[src/rtl/ordena9_seq.sv]
// Sequencer around the 9-input sorter: collects 9 elements from a valid/ready stream,
// pulses the sorter reset, captures the sorted result and streams it out index 0 first.
module ordena9_seq #(
    parameter int unsigned W       = 8,
    parameter int unsigned SETTLE  = 1,
    parameter int unsigned TIMEOUT = 64
) (
    input  logic           clk,
    input  logic           reset,
    input  logic [W-1:0]   in_data,
    input  logic           in_valid,
    output logic           in_ready,
    output logic [9*W-1:0] ord_entrada,
    output logic           ord_rst,
    input  logic [9*W-1:0] ord_saida,
    input  logic           ord_flag,
    output logic [W-1:0]   out_data,
    output logic           out_valid,
    input  logic           out_ready,
    output logic           out_last,
    output logic           busy,
    output logic           err
);

    localparam int unsigned N  = 9;
    localparam int unsigned CW = 4;
    localparam int unsigned TW = 8;

    typedef enum logic [2:0] {
        ST_LOAD,
        ST_CLR,
        ST_WAIT,
        ST_SETTLE,
        ST_CAPTURE,
        ST_DRAIN
    } state_t;

    state_t              state_q;
    logic [CW-1:0]       cnt_q;
    logic [CW-1:0]       idx_q;
    logic [TW-1:0]       tmo_q;
    logic [TW-1:0]       settle_q;
    logic                first_q;
    logic [N-1:0][W-1:0] elem_q;
    logic [N-1:0][W-1:0] res_q;
    logic [N-1:0][W-1:0] saida;
    logic                in_ready_q;
    logic                ord_rst_q;
    logic [W-1:0]        out_data_q;
    logic                out_valid_q;
    logic                out_last_q;
    logic                busy_q;
    logic                err_q;

    logic [CW-1:0]       cnt_inc;
    logic [CW-1:0]       idx_inc;
    logic [TW-1:0]       tmo_inc;

    assign saida   = ord_saida;
    assign cnt_inc = cnt_q + CW'(1);
    assign idx_inc = idx_q + CW'(1);
    assign tmo_inc = tmo_q + TW'(1);

    assign in_ready    = in_ready_q;
    assign ord_entrada = elem_q;
    assign ord_rst     = ord_rst_q;
    assign out_data    = out_data_q;
    assign out_valid   = out_valid_q;
    assign out_last    = out_last_q;
    assign busy        = busy_q;
    assign err         = err_q;

    // Control FSM; ord_rst is high exactly while in CLR or during a timeout retry cycle.
    always_ff @(posedge clk) begin
        if (reset) begin
            state_q     <= ST_LOAD;
            cnt_q       <= '0;
            idx_q       <= '0;
            tmo_q       <= '0;
            settle_q    <= '0;
            first_q     <= 1'b0;
            elem_q      <= '0;
            res_q       <= '0;
            in_ready_q  <= 1'b0;
            ord_rst_q   <= 1'b0;
            out_data_q  <= '0;
            out_valid_q <= 1'b0;
            out_last_q  <= 1'b0;
            busy_q      <= 1'b0;
            err_q       <= 1'b0;
        end else begin
            ord_rst_q <= 1'b0;
            case (state_q)
                ST_LOAD: begin
                    in_ready_q <= 1'b1;
                    if (in_valid && in_ready_q) begin
                        elem_q[cnt_q] <= in_data;
                        busy_q        <= 1'b1;
                        if (cnt_q == CW'(N - 1)) begin
                            cnt_q      <= '0;
                            in_ready_q <= 1'b0;
                            ord_rst_q  <= 1'b1;
                            state_q    <= ST_CLR;
                        end else begin
                            cnt_q <= cnt_inc;
                        end
                    end
                end

                ST_CLR: begin
                    tmo_q   <= '0;
                    first_q <= 1'b1;
                    state_q <= ST_WAIT;
                end

                // The first cycle after a sorter reset may still show the old flag.
                ST_WAIT: begin
                    first_q <= 1'b0;
                    if (!first_q && ord_flag) begin
                        if (SETTLE == 0) begin
                            state_q <= ST_CAPTURE;
                        end else begin
                            settle_q <= TW'(SETTLE);
                            state_q  <= ST_SETTLE;
                        end
                    end else if (tmo_q == TW'(TIMEOUT - 1)) begin
                        err_q     <= 1'b1;
                        ord_rst_q <= 1'b1;
                        tmo_q     <= '0;
                        first_q   <= 1'b1;
                    end else begin
                        tmo_q <= tmo_inc;
                    end
                end

                ST_SETTLE: begin
                    if (settle_q <= TW'(1)) begin
                        settle_q <= '0;
                        state_q  <= ST_CAPTURE;
                    end else begin
                        settle_q <= settle_q - TW'(1);
                    end
                end

                ST_CAPTURE: begin
                    res_q       <= saida;
                    idx_q       <= '0;
                    out_data_q  <= saida[0];
                    out_valid_q <= 1'b1;
                    out_last_q  <= 1'b0;
                    state_q     <= ST_DRAIN;
                end

                ST_DRAIN: begin
                    if (out_valid_q && out_ready) begin
                        if (idx_q == CW'(N - 1)) begin
                            out_valid_q <= 1'b0;
                            out_last_q  <= 1'b0;
                            cnt_q       <= '0;
                            in_ready_q  <= 1'b1;
                            busy_q      <= 1'b0;
                            state_q     <= ST_LOAD;
                        end else begin
                            idx_q      <= idx_inc;
                            out_data_q <= res_q[idx_inc];
                            out_last_q <= (idx_inc == CW'(N - 1));
                        end
                    end
                end

                default: begin
                    state_q <= ST_LOAD;
                end
            endcase
        end
    end

endmodule

[config.mk]
export PLATFORM = asap7
export DESIGN_NAME = ordena9_seq
export DESIGN_NICKNAME = d
export VERILOG_FILES = /design/src/rtl/ordena9_seq.sv
export SDC_FILE = /design/constraint.sdc
export NUM_CORES = 1
export LEC_CHECK = 0
export BUFFER_PORTS_ARGS = -buffer_cell BUFx2_ASAP7_75t_R
export CORE_MARGIN = 3
export CORE_UTILIZATION = 55
export CORNER = BC
export DETAILED_ROUTE_END_ITERATION = 8
export PLACE_DENSITY = 0.76
export SETUP_SLACK_MARGIN = 5.0
export SLEW_MARGIN = 10
export SYNTH_ARGS = -nofsm -noshare
export SYNTH_HDL_FRONTEND = slang
export SYNTH_SLANG_ARGS = --single-unit
[constraint.sdc]
# times in ps, capacitances in fF
create_clock -name clk -period 260 [get_ports clk]
set_input_delay 13 -clock clk [delete_from_list [all_inputs] [get_ports clk]]
set_output_delay 13 -clock clk [all_outputs]
set_load 1 [all_outputs]
==> results, run 1 <==
- The flow ran to the end, and the final reports show no timing, DRC or antenna violations.
- The flip-flop and latch count after synthesis is 186.
- At the worst endpoint, the required time is 315 ps.
- After routing the design area is 161 um2.
- The critical path's slowest cell is DFFHQNx1.
- After clock tree synthesis, the clock-pin slew on the worst setup and hold paths is 17 ps.
- The critical-path maximum fanout is 17.
- The via density per instance is about 7.1.
- In the synthesized netlist the dominant register cell turns out to be DFFHQNx1.
- Clock latency on the worst-skew pair, taken at its later pin, is 66 ps.
- The non-filler instance count after layout is around 1.5k.
- In this run the cell area of the synthesized design comes to 125 um2.
- The core area is about 220 um2.
- The largest voltage drop on the vdd net is 6950 uV.
- The global-route track usage on M4 is ~3.3%.
- The power per standard cell area is 13800 nW/um2.
- For this run, the detailed router's first-pass iteration total came to 6.
- The total overflow reported by the global router is 0.
- The number of setup buffers added after CTS is 0.
- The final weighted congestion in routability-driven placement is ~0.54.
- The worst setup skew after layout is 6.73 ps.
- The tightest min-delay check is of the in -> reg type.
- The first global-routing pass estimated 4.98 mm of wire.
- The global routing M2 resource utilization is between 10% and 20%.
- The routed wirelength normalized by instance count is 2.26 um.
- The number of unique standard cell types used by synthesis is 34.
- Counting the buffers created by CTS gives 17.
- The total die area is 444 um2.
- The mean instance size in the synthesized netlist is 0.131 um2.
- The number of endpoints with negative hold slack in the final report is 0.
- From bottom edge to top edge, the die measures 21.1 um.
- Derived from the worst setup path, the maximum achievable clock frequency is 4350 MHz.
- The port buffer count is 170.
- The most crowded layer after global routing is M2.
- The number of buffers between clock root and the deepest sink is 2.
- For this run, global-route usage on M3 was measured as ~17%.
- The detail route stage leaves a number of antenna-violating nets equal to 0.
- The critical path class is reg -> reg.
- The cell row count is 54.
- The arrival time of the worst setup path is 285 ps.
- The initial utilization of the core area, before any placement, comes to between 50 and 60%.
- The number of hold buffers added after cts is 236.
- The analysis attributes to cell leakage a power of between 100 and 150 nW.
- The pin count of the biggest net entering global routing is 44.
- The depth of the CTS H-tree is 4.
- The number of failing setup endpoints in the final timing report is 0.
- Clock tree synthesis selected as its root buffer the cell BUFx4.
- The post-detailed-routing wire length is 3.29 mm.
- After detailed placement, the total cell area comes to 137 um2.
- The fraction of final layout cells sized beyond drive strength 1 is 51.7%.
- In the finished design, the share of the clock period the worst path needs comes to just under 90%.
- Leaving out fill and tap cells, the most frequent cell in the layout is BUFx2.
- The tool flagged a number of max-cap violations equal to 0.
- For this run, the number of Yosys warnings is 1.
- The layout net count is 1419.
- Walking the worst path, the cells encountered are NAND3x1 > OR4x1 > OR3x1 > NAND2x1 > OA211x2.
- During I/O placement, the number of pins put on the boundary was around 170.
- For the pin with the worst max-slew slack, the measured transition is approximately 120 ps.
- The number of slew-limit violations in the final report is 0.
- Setup repair after global routing left no endpoint under its margin.
- STA classifies the critical path endpoint as a flop.
- The library cells used most frequently in the layout, excluding fill and tap cells, are BUFx2 (413), DFFHQNx1 (186), OA211x2 (161), NAND2x1 (154), INVx1 (124).
- The worst pin sits at a relative slew slack of 61.6%.
- The share of flip-flops with an asynchronous set or reset is 0%.
- The time the worst path needs with I/O delays and setup is 230 ps.
- The largest single stage delay on the critical path is 61 ps.
- The number of global-route vias before repair was approximately 9.5k.
- Including well taps, the total number of placed cells is about 1.2k.
- The tightest hold path in the finished design has a slack of 3.15 ps.
- Relative to the synthesized area, the layout overhead comes to 28.7%.
- The net count of the mapped netlist is 1038.
- The first routing iteration left 359 violations.
- The count of inserted antenna diode cells is 0.
- In the global route stage, overall resource usage came out at 8.72%.
- The routed layout has roughly 10k vias.
- The width of the chip is 21.1 um.
- Once the clock tree was built, the resizer swapped 0 gates to a different size.
- For this run, the register share of the synthesized area comes to 43.4%.
- TritonCTS built the clock tree.
- The post-DP HPWL is 2.26 mm.
- The share of the core filled with cells in the final layout is 73.6%.
- The startpoint kind of the worst setup timing path is a flop.
- For this run, design rule violations remaining after detail routing come to 0.
- The final-layout setup total negative slack is 0 ps.
- CTS saw 186 sinks.
- The synthesized netlist cell count is 953.
-- per-stage QoR --
step / worst slack, ps / power [W]
3_5_place_dp: 31.6 / 0.00123
4_1_cts: 32.2 / 0.00222
6_report: 30.1 / 0.00222
2_1_floorplan: 57.4 / 0.00119
3_3_place_gp: 34.3 / 0.00123
5_1_grt: 23.7 / 0.00226
-- path summary, 6_finish.rpt --
kind	slack (ps)	cells past startpoint	to	start
max	30	5	ord_entrada[61]	state_q[2]
min	3	5	res_q[30]	ord_saida[30]
max reg2reg	30	5	ord_entrada[61]	state_q[2]
min reg2reg	38	1	settle_q[7]	settle_q[7]
-- worst max-delay path: cells and delay by family, from the launching register on --
| kind | cells | cell delay [ps] |
|---|---|---|
| compound gates | 1 | 22 |
| flops | 1 | 61 |
| simple gates | 4 | 132 |
-- flip-flops by register name, indices dropped and copies added (netlist names), 3 cells and up --
register	flops
ord_entrada	72
res_q	72
out_data	8
settle_q	8
tmo_q	8
cnt_q	4
idx_q	4
state_q	3
-- cells in the mapped netlist, drive strengths merged, types with 8 or more instances --
master    n  share of area [%]
AOI21    10               0.93
DFFHQN  186                 43
INV     126                4.4
OA21     11               0.90
OAI21     9               0.84
AND3     24                1.7
OR3      52                3.6
OR4       8               0.65
NOR2     10               0.70
OA211   161                 15
AO21     32                2.2
BUF      77                5.4
OA22      9                1.0
OR2      15                1.0
AOI221    8                1.3
AND2     17                1.2
NAND2   154                 11
AND4     15                1.2
-- where the power goes --
group	switching (W)	internal (W)	leakage (nW)
Clock	0.000499	0.000469	5.15
Combinational	0.0000687	0.0000898	70.6
Sequential	0.00000736	0.00109	30.7
Total	0.000575	0.00165	106
-- kinds of logic after synthesis --
kind of cell / synth area share [%]
AND/OR/NAND/NOR: 21.8
flip-flops: 43.4
XOR/XNOR: 0.256
AO/OA/AOI/OAI: 24.8
buffers and inverters: 9.81
-- area by class of cell --
type	instances	area, um2
clock buffers	19	3.83
clock inverters	13	2.84
fillers	1100	57.9
inverters	126	5.54
multi-input cells	564	58.6
flip-flops and latches	186	54.2
well taps	108	3.15
repair buffers	439	32.8
-- routing by layer --
metal | vias to the layer above | share of wire, % | routed length (um)
M7 | - | 0 | 0
M6 | 0 | 0 | 0
M5 | 2 | 6.3 | 208
M4 | 150 | 12 | 392
M3 | 696 | 46 | 1530
M2 | 5470 | 35 | 1170
M1 | 4048 | - | -
Note: power is estimated with default switching activity, not from simulation.
==> inputs of run 2 (changes only) <==
HOLD_SLACK_MARGIN = 6.0   (was not set)
==> results, run 2 (synthesis results as in run 1) <==
- The depth of the CTS H-tree is 4 (unchanged).
- The pin count of the biggest net entering global routing is 44 (unchanged).
- The total via count after detailed routing is 10.8k (was 10.4k).
- The TritonCTS clock tree is built (unchanged).
- The core area was 219 um2 (unchanged).
- Chain of cells forming the critical path: NAND3x1 > OR4x1 > OR3x1 > NAND2x1 > OA211x2 > BUFx2 (was NAND3x1 > OR4x1 > OR3x1 > NAND2x1 > OA211x2).
- The overall fraction of global-route tracks in use is 8.81% (was 8.72%).
- The number of buffers between clock root and the deepest sink is 2 (unchanged).
- The effective utilization at floorplan is 57.2% (unchanged).
- The number of sinks driven by the clock tree is 186 (unchanged).
- The critical path's slowest cell is DFFHQNx1 (unchanged).
- The startpoint kind of the worst setup timing path is a flop (unchanged).
- The clock insertion delay at the later pin of the skew report is 68 ps (was 66 ps).
- The startpoint of the lowest-slack register-to-register path is state_q[2] (unchanged).
- The critical path startpoint is state_q[2] (unchanged).
- The required time reported for the critical path endpoint was 319 ps (was 315 ps).
- The maximum frequency from static timing analysis came to 4160 MHz (was 4350 MHz).
- The worst setup skew after layout was 8.68 ps (was 6.73 ps).
- Status: complete, no violations (unchanged).
- The number of failing setup endpoints in the final timing report is 0 (unchanged).
- The largest voltage drop on the vdd net was 6900 uV (was 6950 uV).
- The TritonCTS buffer count is 17 (unchanged).
- The part of the power in the clock network was 43.1% (was 43.6%).
- The count of inserted antenna diode cells is 0 (unchanged).
- The final-layout setup total negative slack came to 0 ps (unchanged).
- The transition time at the pin with the least slew margin is 125 ps (was 123 ps).
- The layout net count is 1492 (was 1419).
- The top-level I/O count is 171 (unchanged).
- The layout overhead on the synthesized area came to 33.0% (was 28.7%).
- The portion of total power attributed to sequential cells is 48.6% (was 49.3%).
- The vertical die dimension is 21.1 um (unchanged).
- Commonest cells after routing, fill and taps aside: BUFx2 (486), DFFHQNx1 (186), OA211x2 (161), NAND2x1 (154), INVx1 (124) (was BUFx2 (413), DFFHQNx1 (186), OA211x2 (161), NAND2x1 (154), INVx1 (124)).
- The static leakage is 110 nW (was 106 nW).
- The global routing usage on M3 came to 17.1% (was 16.8%).
- The number of gates on the worst path with buffers counted was 6 (was 5).
- The total overflow reported by the global router is 0 (unchanged).
- The number of max-cap violations is 0 (unchanged).
- The final weighted congestion in routability-driven placement is 0.537 (unchanged).
- The post-route DRC violation count is 0 (unchanged).
- The worst setup path endpoint was ord_entrada[7] (was ord_entrada[61]).
- The switching power share of the total was 26.0% (was 25.9%).
- The violation count after the first detailed-route iteration is 379 (was 359).
- The arrival time of the worst setup path came to 299 ps (was 285 ps).
- The first-pass detailed-route iteration total came to 6 (unchanged).
- The port buffer count is 170 (unchanged).
- The internal power summed over all cells is 0.00167 W (was 0.00165 W).
- The cell row count is 54 (unchanged).
- The most common cell after layout, fill and taps aside is BUFx2 (unchanged).
- The final period utilization was 92.5% (was 88.4%).
- The register-to-register path setup slack came to 20 ps (was 30 ps).
- The clock transition at the registers of the reported paths came to 17 ps (about the same).
- The most crowded layer after global routing is M2 (unchanged).
- The fraction of final layout cells sized beyond drive strength 1 is 54.2% (was 51.7%).
- The total die area came to 444 um2 (unchanged).
- The depth of the most critical reg-to-reg path came to 6 (was 5).
- The worst hold path class is in -> reg (unchanged).
- The post-DP HPWL is 2.26 mm (unchanged).
- The switching power total is 0.000584 W (was 0.000575 W).
- The via density per instance is 7.09 (was 7.12).
- The critical-path maximum fanout is 16 (was 17).
- The combinational share of power is 8.2% (was 7.1%).
- The max-slew headroom at the worst pin came to 61.0% (was 61.6%).
- The worst reg2reg path endpoint is ord_entrada[7] (was ord_entrada[61]).
- The number of endpoints with negative hold slack in the final report is 0 (unchanged).
- The post-detailed-route count of antenna-violating nets is 0 (unchanged).
- The CTS root buffer is BUFx4 (unchanged).
- The number of slew-limit violations in the final report is 0 (unchanged).
- The global-route wire length before repair is 5.02 mm (was 4.98 mm).
- Unrepaired setup endpoints after global routing: false (unchanged).
- The power per standard cell area is 13500 nW/um2 (was 13800 nW/um2).
- The critical path class is reg -> reg (unchanged).
- The maximum cell stage delay along the critical path is 61 ps (about the same).
- The combined buffer and inverter count along the critical path is 1 (was 0).
- The total power consumption of the routed design came to 0.00225 W (was 0.00222 W).
- The width of the chip is 21.1 um (unchanged).
- The time the worst path needs with I/O delays and setup came to 240 ps (was 230 ps).
- The routed wirelength normalized by instance count is 2.31 um (was 2.26 um).
- The global-route track usage on M4 is 3.33% (was 3.29%).
- The global routing M2 resource utilization is 19.3% (about the same).
- The number of setup buffers added after CTS is 0 (unchanged).
- The largest delay contributor family on the critical path is simple AND/OR/NAND/NOR gates (unchanged).
- The number of global-route vias before repair was 9639 (was 9534).
- The category of the worst setup path capture point is a flop (unchanged).
- The post-detailed-routing wire length came to 3.53 mm (was 3.29 mm).
run 2: cell count changes in the layout (fill, tap and decap cells not counted):
| cell | previous run | this run |
|---|---|---|
| BUFx2 | 413 | 486 |
run 2: worst min-delay path, cell delays in order:
cell and delay (ps):
BUFx2 10, NAND2x1 9, AND4x1 21, INVx1 11, OR4x1 14, AOI21x1 7
run 2: cell type report:
type | count | area (um2)
clock buffers | 19 | 3.83
clock inverters | 13 | 2.84
fillers | 1032 | 52.5
inverters | 126 | 5.54
multi-input cells | 564 | 58.6
flip-flops and latches | 186 | 54.2
well taps | 108 | 3.15
repair buffers | 512 | 38.1
run 2: through the flow:
stage / setup WS, ps / hold WS, ps / cells / utilization [%] / cell area (um2)
6_report: 19.5 / 5.29 / 1528 / 76.0 / 166
5_1_grt: 10.3 / 5.59 / 1528 / 76.0 / 166
4_1_cts: 26.9 / -17.4 / 1457 / 73.6 / 161
3_5_place_dp: 31.6 / 35.6 / 1180 / 62.4 / 137
3_3_place_gp: 34.3 / 35.4 / 1180 / 62.4 / 137
2_1_floorplan: 57.4 / 24.1 / 953 / - / 125
run 2: routing by layer:
metal	up-vias	wire (um)
M7	-	0
M6	0	0
M3	742	1690
M2	5688	1190
M4	193	426
M1	4194	-
M5	10	220
run 2: timing repair:
item | in CTS | in global routing
endpoints found under the setup margin | 0 | 0
hold buffers | 245 | 71
endpoints found under the hold margin | 167 | 97
resized for setup | 0 | 0
run 2: worst min path at each step:
stage	slack, ps	cells past startpoint	to	from
floorplan	24	1	ord_entrada[0]	in_data[0]
global placement	35	2	res_q[25]	ord_saida[25]
detailed placement	36	2	res_q[12]	ord_saida[12]
CTS	-17	3	busy	in_valid
global route	6	5	res_q[62]	ord_saida[62]
finish	5	6	tmo_q[6]	ord_flag
run 2: power by group through the flow:
stage / Clock (W) / Combinational (W) / Sequential [W]
finish: 0.000970 / 0.000185 / 0.00109
CTS: 0.000968 / 0.000159 / 0.00110
global route: 0.00100 / 0.000193 / 0.00109
detailed placement: 0 / 0.000100 / 0.00113
floorplan: 0 / 0.0000545 / 0.00113
global placement: 0 / 0.0000997 / 0.00113
==> inputs of run 3 (changes only) <==
CELL_PAD_IN_SITES_DETAIL_PLACEMENT = 0   (was not set)
CELL_PAD_IN_SITES_GLOBAL_PLACEMENT = 1   (was not set)
CORE_UTILIZATION = 45   (was 55)
PLACE_DENSITY = 0.78   (was 0.76)
SETUP_SLACK_MARGIN = 2.0   (was 5.0)
==> results, run 3 (synthesis results as in run 1) <==
- The routed wirelength normalized by instance count is 2.25 um (was 2.31 um).
- The critical-path maximum fanout is 16 (unchanged).
- The largest voltage drop on the vdd net is 17100 uV (was 6900 uV).
- The total die area is 514 um2 (was 444 um2).
- The global-route wire length before repair is 5.01 mm (was 5.02 mm).
- The final-layout setup total negative slack is 0 ps (unchanged).
- The filler cell count is 1351 (was 1032).
- The area of combinational cells with multiple inputs was 58.6 um2 (unchanged).
- The final weighted congestion in routability-driven placement is 0.533 (was 0.537).
- The number of buffers between clock root and the deepest sink is 2 (unchanged).
- The number of setup buffers added after CTS came to 0 (unchanged).
- The register-to-register path setup slack is 18 ps (was 20 ps).
- Commonest cells after routing, fill and taps aside: BUFx2 (492), DFFHQNx1 (186), OA211x2 (161), NAND2x1 (154), INVx1 (124) (was BUFx2 (486), DFFHQNx1 (186), OA211x2 (161), NAND2x1 (154), INVx1 (124)).
- The arrival time of the worst setup path is 297 ps (was 299 ps).
- The transition time at the pin with the least slew margin was 137 ps (was 125 ps).
- The first-pass detailed-route iteration total is 4 (was 6).
- The power per standard cell area came to 13800 nW/um2 (was 13500 nW/um2).
- The most common cell after layout, fill and taps aside is BUFx2 (unchanged).
- The post-DP HPWL is 2.29 mm (was 2.26 mm).
- The count of inserted antenna diode cells is 0 (unchanged).
- The combinational share of power is 8.0% (was 8.2%).
- The number of global-route vias before repair is 9363 (was 9639).
- The overall fraction of global-route tracks in use is 7.66% (was 8.81%).
- Chain of cells forming the critical path: NAND3x1 > OR4x1 > OR3x1 > NAND2x1 > OA211x2 > BUFx2 (unchanged).
- The number of instances resized during post-cts repair is 0 (unchanged).
- The top-level I/O count is 171 (unchanged).
- The final period utilization is 92.9% (was 92.5%).
- The critical path's slowest cell is DFFHQNx1 (unchanged).
- The via density per instance was 6.93 (was 7.09).
- The switching power share of the total is 22.2% (was 26.0%).
- The worst setup skew after layout was 4.78 ps (was 8.68 ps).
- The TritonCTS buffer count is 17 (unchanged).
- The wire length the detailed router placed on M2 is 1.28 mm (was 1.19 mm).
- The effective utilization at floorplan was 46.4% (was 57.2%).
- The violation count after the first detailed-route iteration is 232 (was 379).
- The clock transition at the registers of the reported paths is 13 ps (was 17 ps).
- The layout net count came to 1494 (was 1492).
- The post-route DRC violation count is 0 (unchanged).
- The part of the power in the clock network was 43.9% (was 43.1%).
- The required time reported for the critical path endpoint is 316 ps (was 319 ps).
- The register area is 54.2 um2 (unchanged).
- The depth of the CTS H-tree is 4 (unchanged).
- The total overflow reported by the global router is 0 (unchanged).
- Status: complete, no violations (unchanged).
- The layout overhead on the synthesized area is 32.6% (was 33.0%).
- The core area is 269 um2 (was 219 um2).
- The number of max-cap violations is 0 (unchanged).
- The static leakage is 110 nW (about the same).
- The post-detailed-routing wire length is 3.47 mm (was 3.53 mm).
- The maximum cell stage delay along the critical path was 63 ps (was 61 ps).
- The post-detailed-route count of antenna-violating nets is 0 (unchanged).
- The number of slew-limit violations in the final report is 0 (unchanged).
- The fraction of final layout cells sized beyond drive strength 1 came to 54.2% (unchanged).
- The clock insertion delay at the later pin of the skew report is 65 ps (was 68 ps).
- The startpoint kind of the worst setup timing path is a flop (unchanged).
- The width of the chip is 22.7 um (was 21.1 um).
- The total via count after detailed routing is 10.7k (was 10.8k).
- The number of endpoints with negative hold slack in the final report was 0 (unchanged).
- The internal power summed over all cells was 0.00178 W (was 0.00167 W).
- The time the worst path needs with I/O delays and setup is 242 ps (was 240 ps).
- The portion of total power attributed to sequential cells came to 48.0% (was 48.6%).
- The max-slew headroom at the worst pin came to 57.2% (was 61.0%).
- The number of failing setup endpoints in the final timing report is 0 (unchanged).
- The pre-CTS setup slack is 30.0 ps (was 31.6 ps).
- The switching power total came to 0.000506 W (was 0.000584 W).
- The vertical die dimension is 22.7 um (was 21.1 um).
- The TritonCTS clock tree is built (unchanged).
- The routed length on M4 was 343 um (was 426 um).
- The number of sinks driven by the clock tree came to 186 (unchanged).
- The port buffer count is 170 (unchanged).
- The worst hold path class is in -> reg (unchanged).
- The critical path class was reg -> reg (unchanged).
- The cell row count is 60 (was 54).
- Unrepaired setup endpoints after global routing: false (unchanged).
- The category of the worst setup path capture point is a flop (unchanged).
- The maximum frequency from static timing analysis is 4140 MHz (was 4160 MHz).
- The amount of wire on M3 after detailed routing is 1.67 mm (was 1.69 mm).
- The pin count of the biggest net entering global routing was 103 (was 44).
- The worst-case setup margin in the final layout is 18.5 ps (was 19.5 ps).
- The number of hold buffers added after cts is 247 (was 245).
- The CTS root buffer is BUFx4 (unchanged).
## run 3: worst max-delay path, delay by kind of cell (launching register included)
family	cells	cell delay (ps)
and+or+nand+nor	4	130
buffers and inverters	1	14
DFF	1	63
AOI/OAI and AO/OA	1	22
## run 3: per-layer routing
layer / up-vias / part of all wire (%) / GRT usage, %
M5: 0 / 5.1 / 2.68
M1: 4196 / - / -
M2: 5803 / 37 / 16.9
M7: - / 0 / 0
M3: 549 / 48 / 14.8
M4: 124 / 9.9 / 3.00
M6: 0 / 0 / 0
## run 3: cell type report
class,count,share of cell area [%]
timing repair buffer,514,23.0
clock inverter,5,0.308
sequential,186,32.7
multi-input combinational,564,35.4
clock buffer,25,3.17
tap,120,2.11
inverter,126,3.34
## run 3: through the flow
| step | cell area, um2 | total power [W] | util [%] | hold slack [ps] | instances |
|---|---|---|---|---|---|
| after floorplan | 125 | 0.00119 | - | 24.1 | 953 |
| after global placement | 137 | 0.00123 | 50.7 | 35.5 | 1189 |
| after detailed placement | 137 | 0.00123 | 50.7 | 35.6 | 1189 |
| after CTS | 160 | 0.00226 | 59.5 | -18.1 | 1466 |
| after global routing | 166 | 0.00233 | 61.5 | 5.84 | 1540 |
| final | 166 | 0.00228 | 61.5 | 8.87 | 1540 |
## run 3: path summary, 6_finish.rpt
check / depth (start not counted) / endpoint / from
setup reg to reg: 6 / ord_entrada[1] / state_q[1]
setup / recovery: 6 / ord_entrada[1] / state_q[1]
hold reg to reg: 1 / settle_q[7] / settle_q[7]
hold / removal: 5 / res_q[65] / ord_saida[65]
## run 3: power groups by stage
stage,Sequential (W),Combinational [W],Clock (W)
finish,0.00110,0.000183,0.00100
global route,0.00110,0.000193,0.00104
CTS,0.00110,0.000158,0.00101
detailed placement,0.00113,0.0000999,0
global placement,0.00113,0.0000997,0
floorplan,0.00113,0.0000545,0
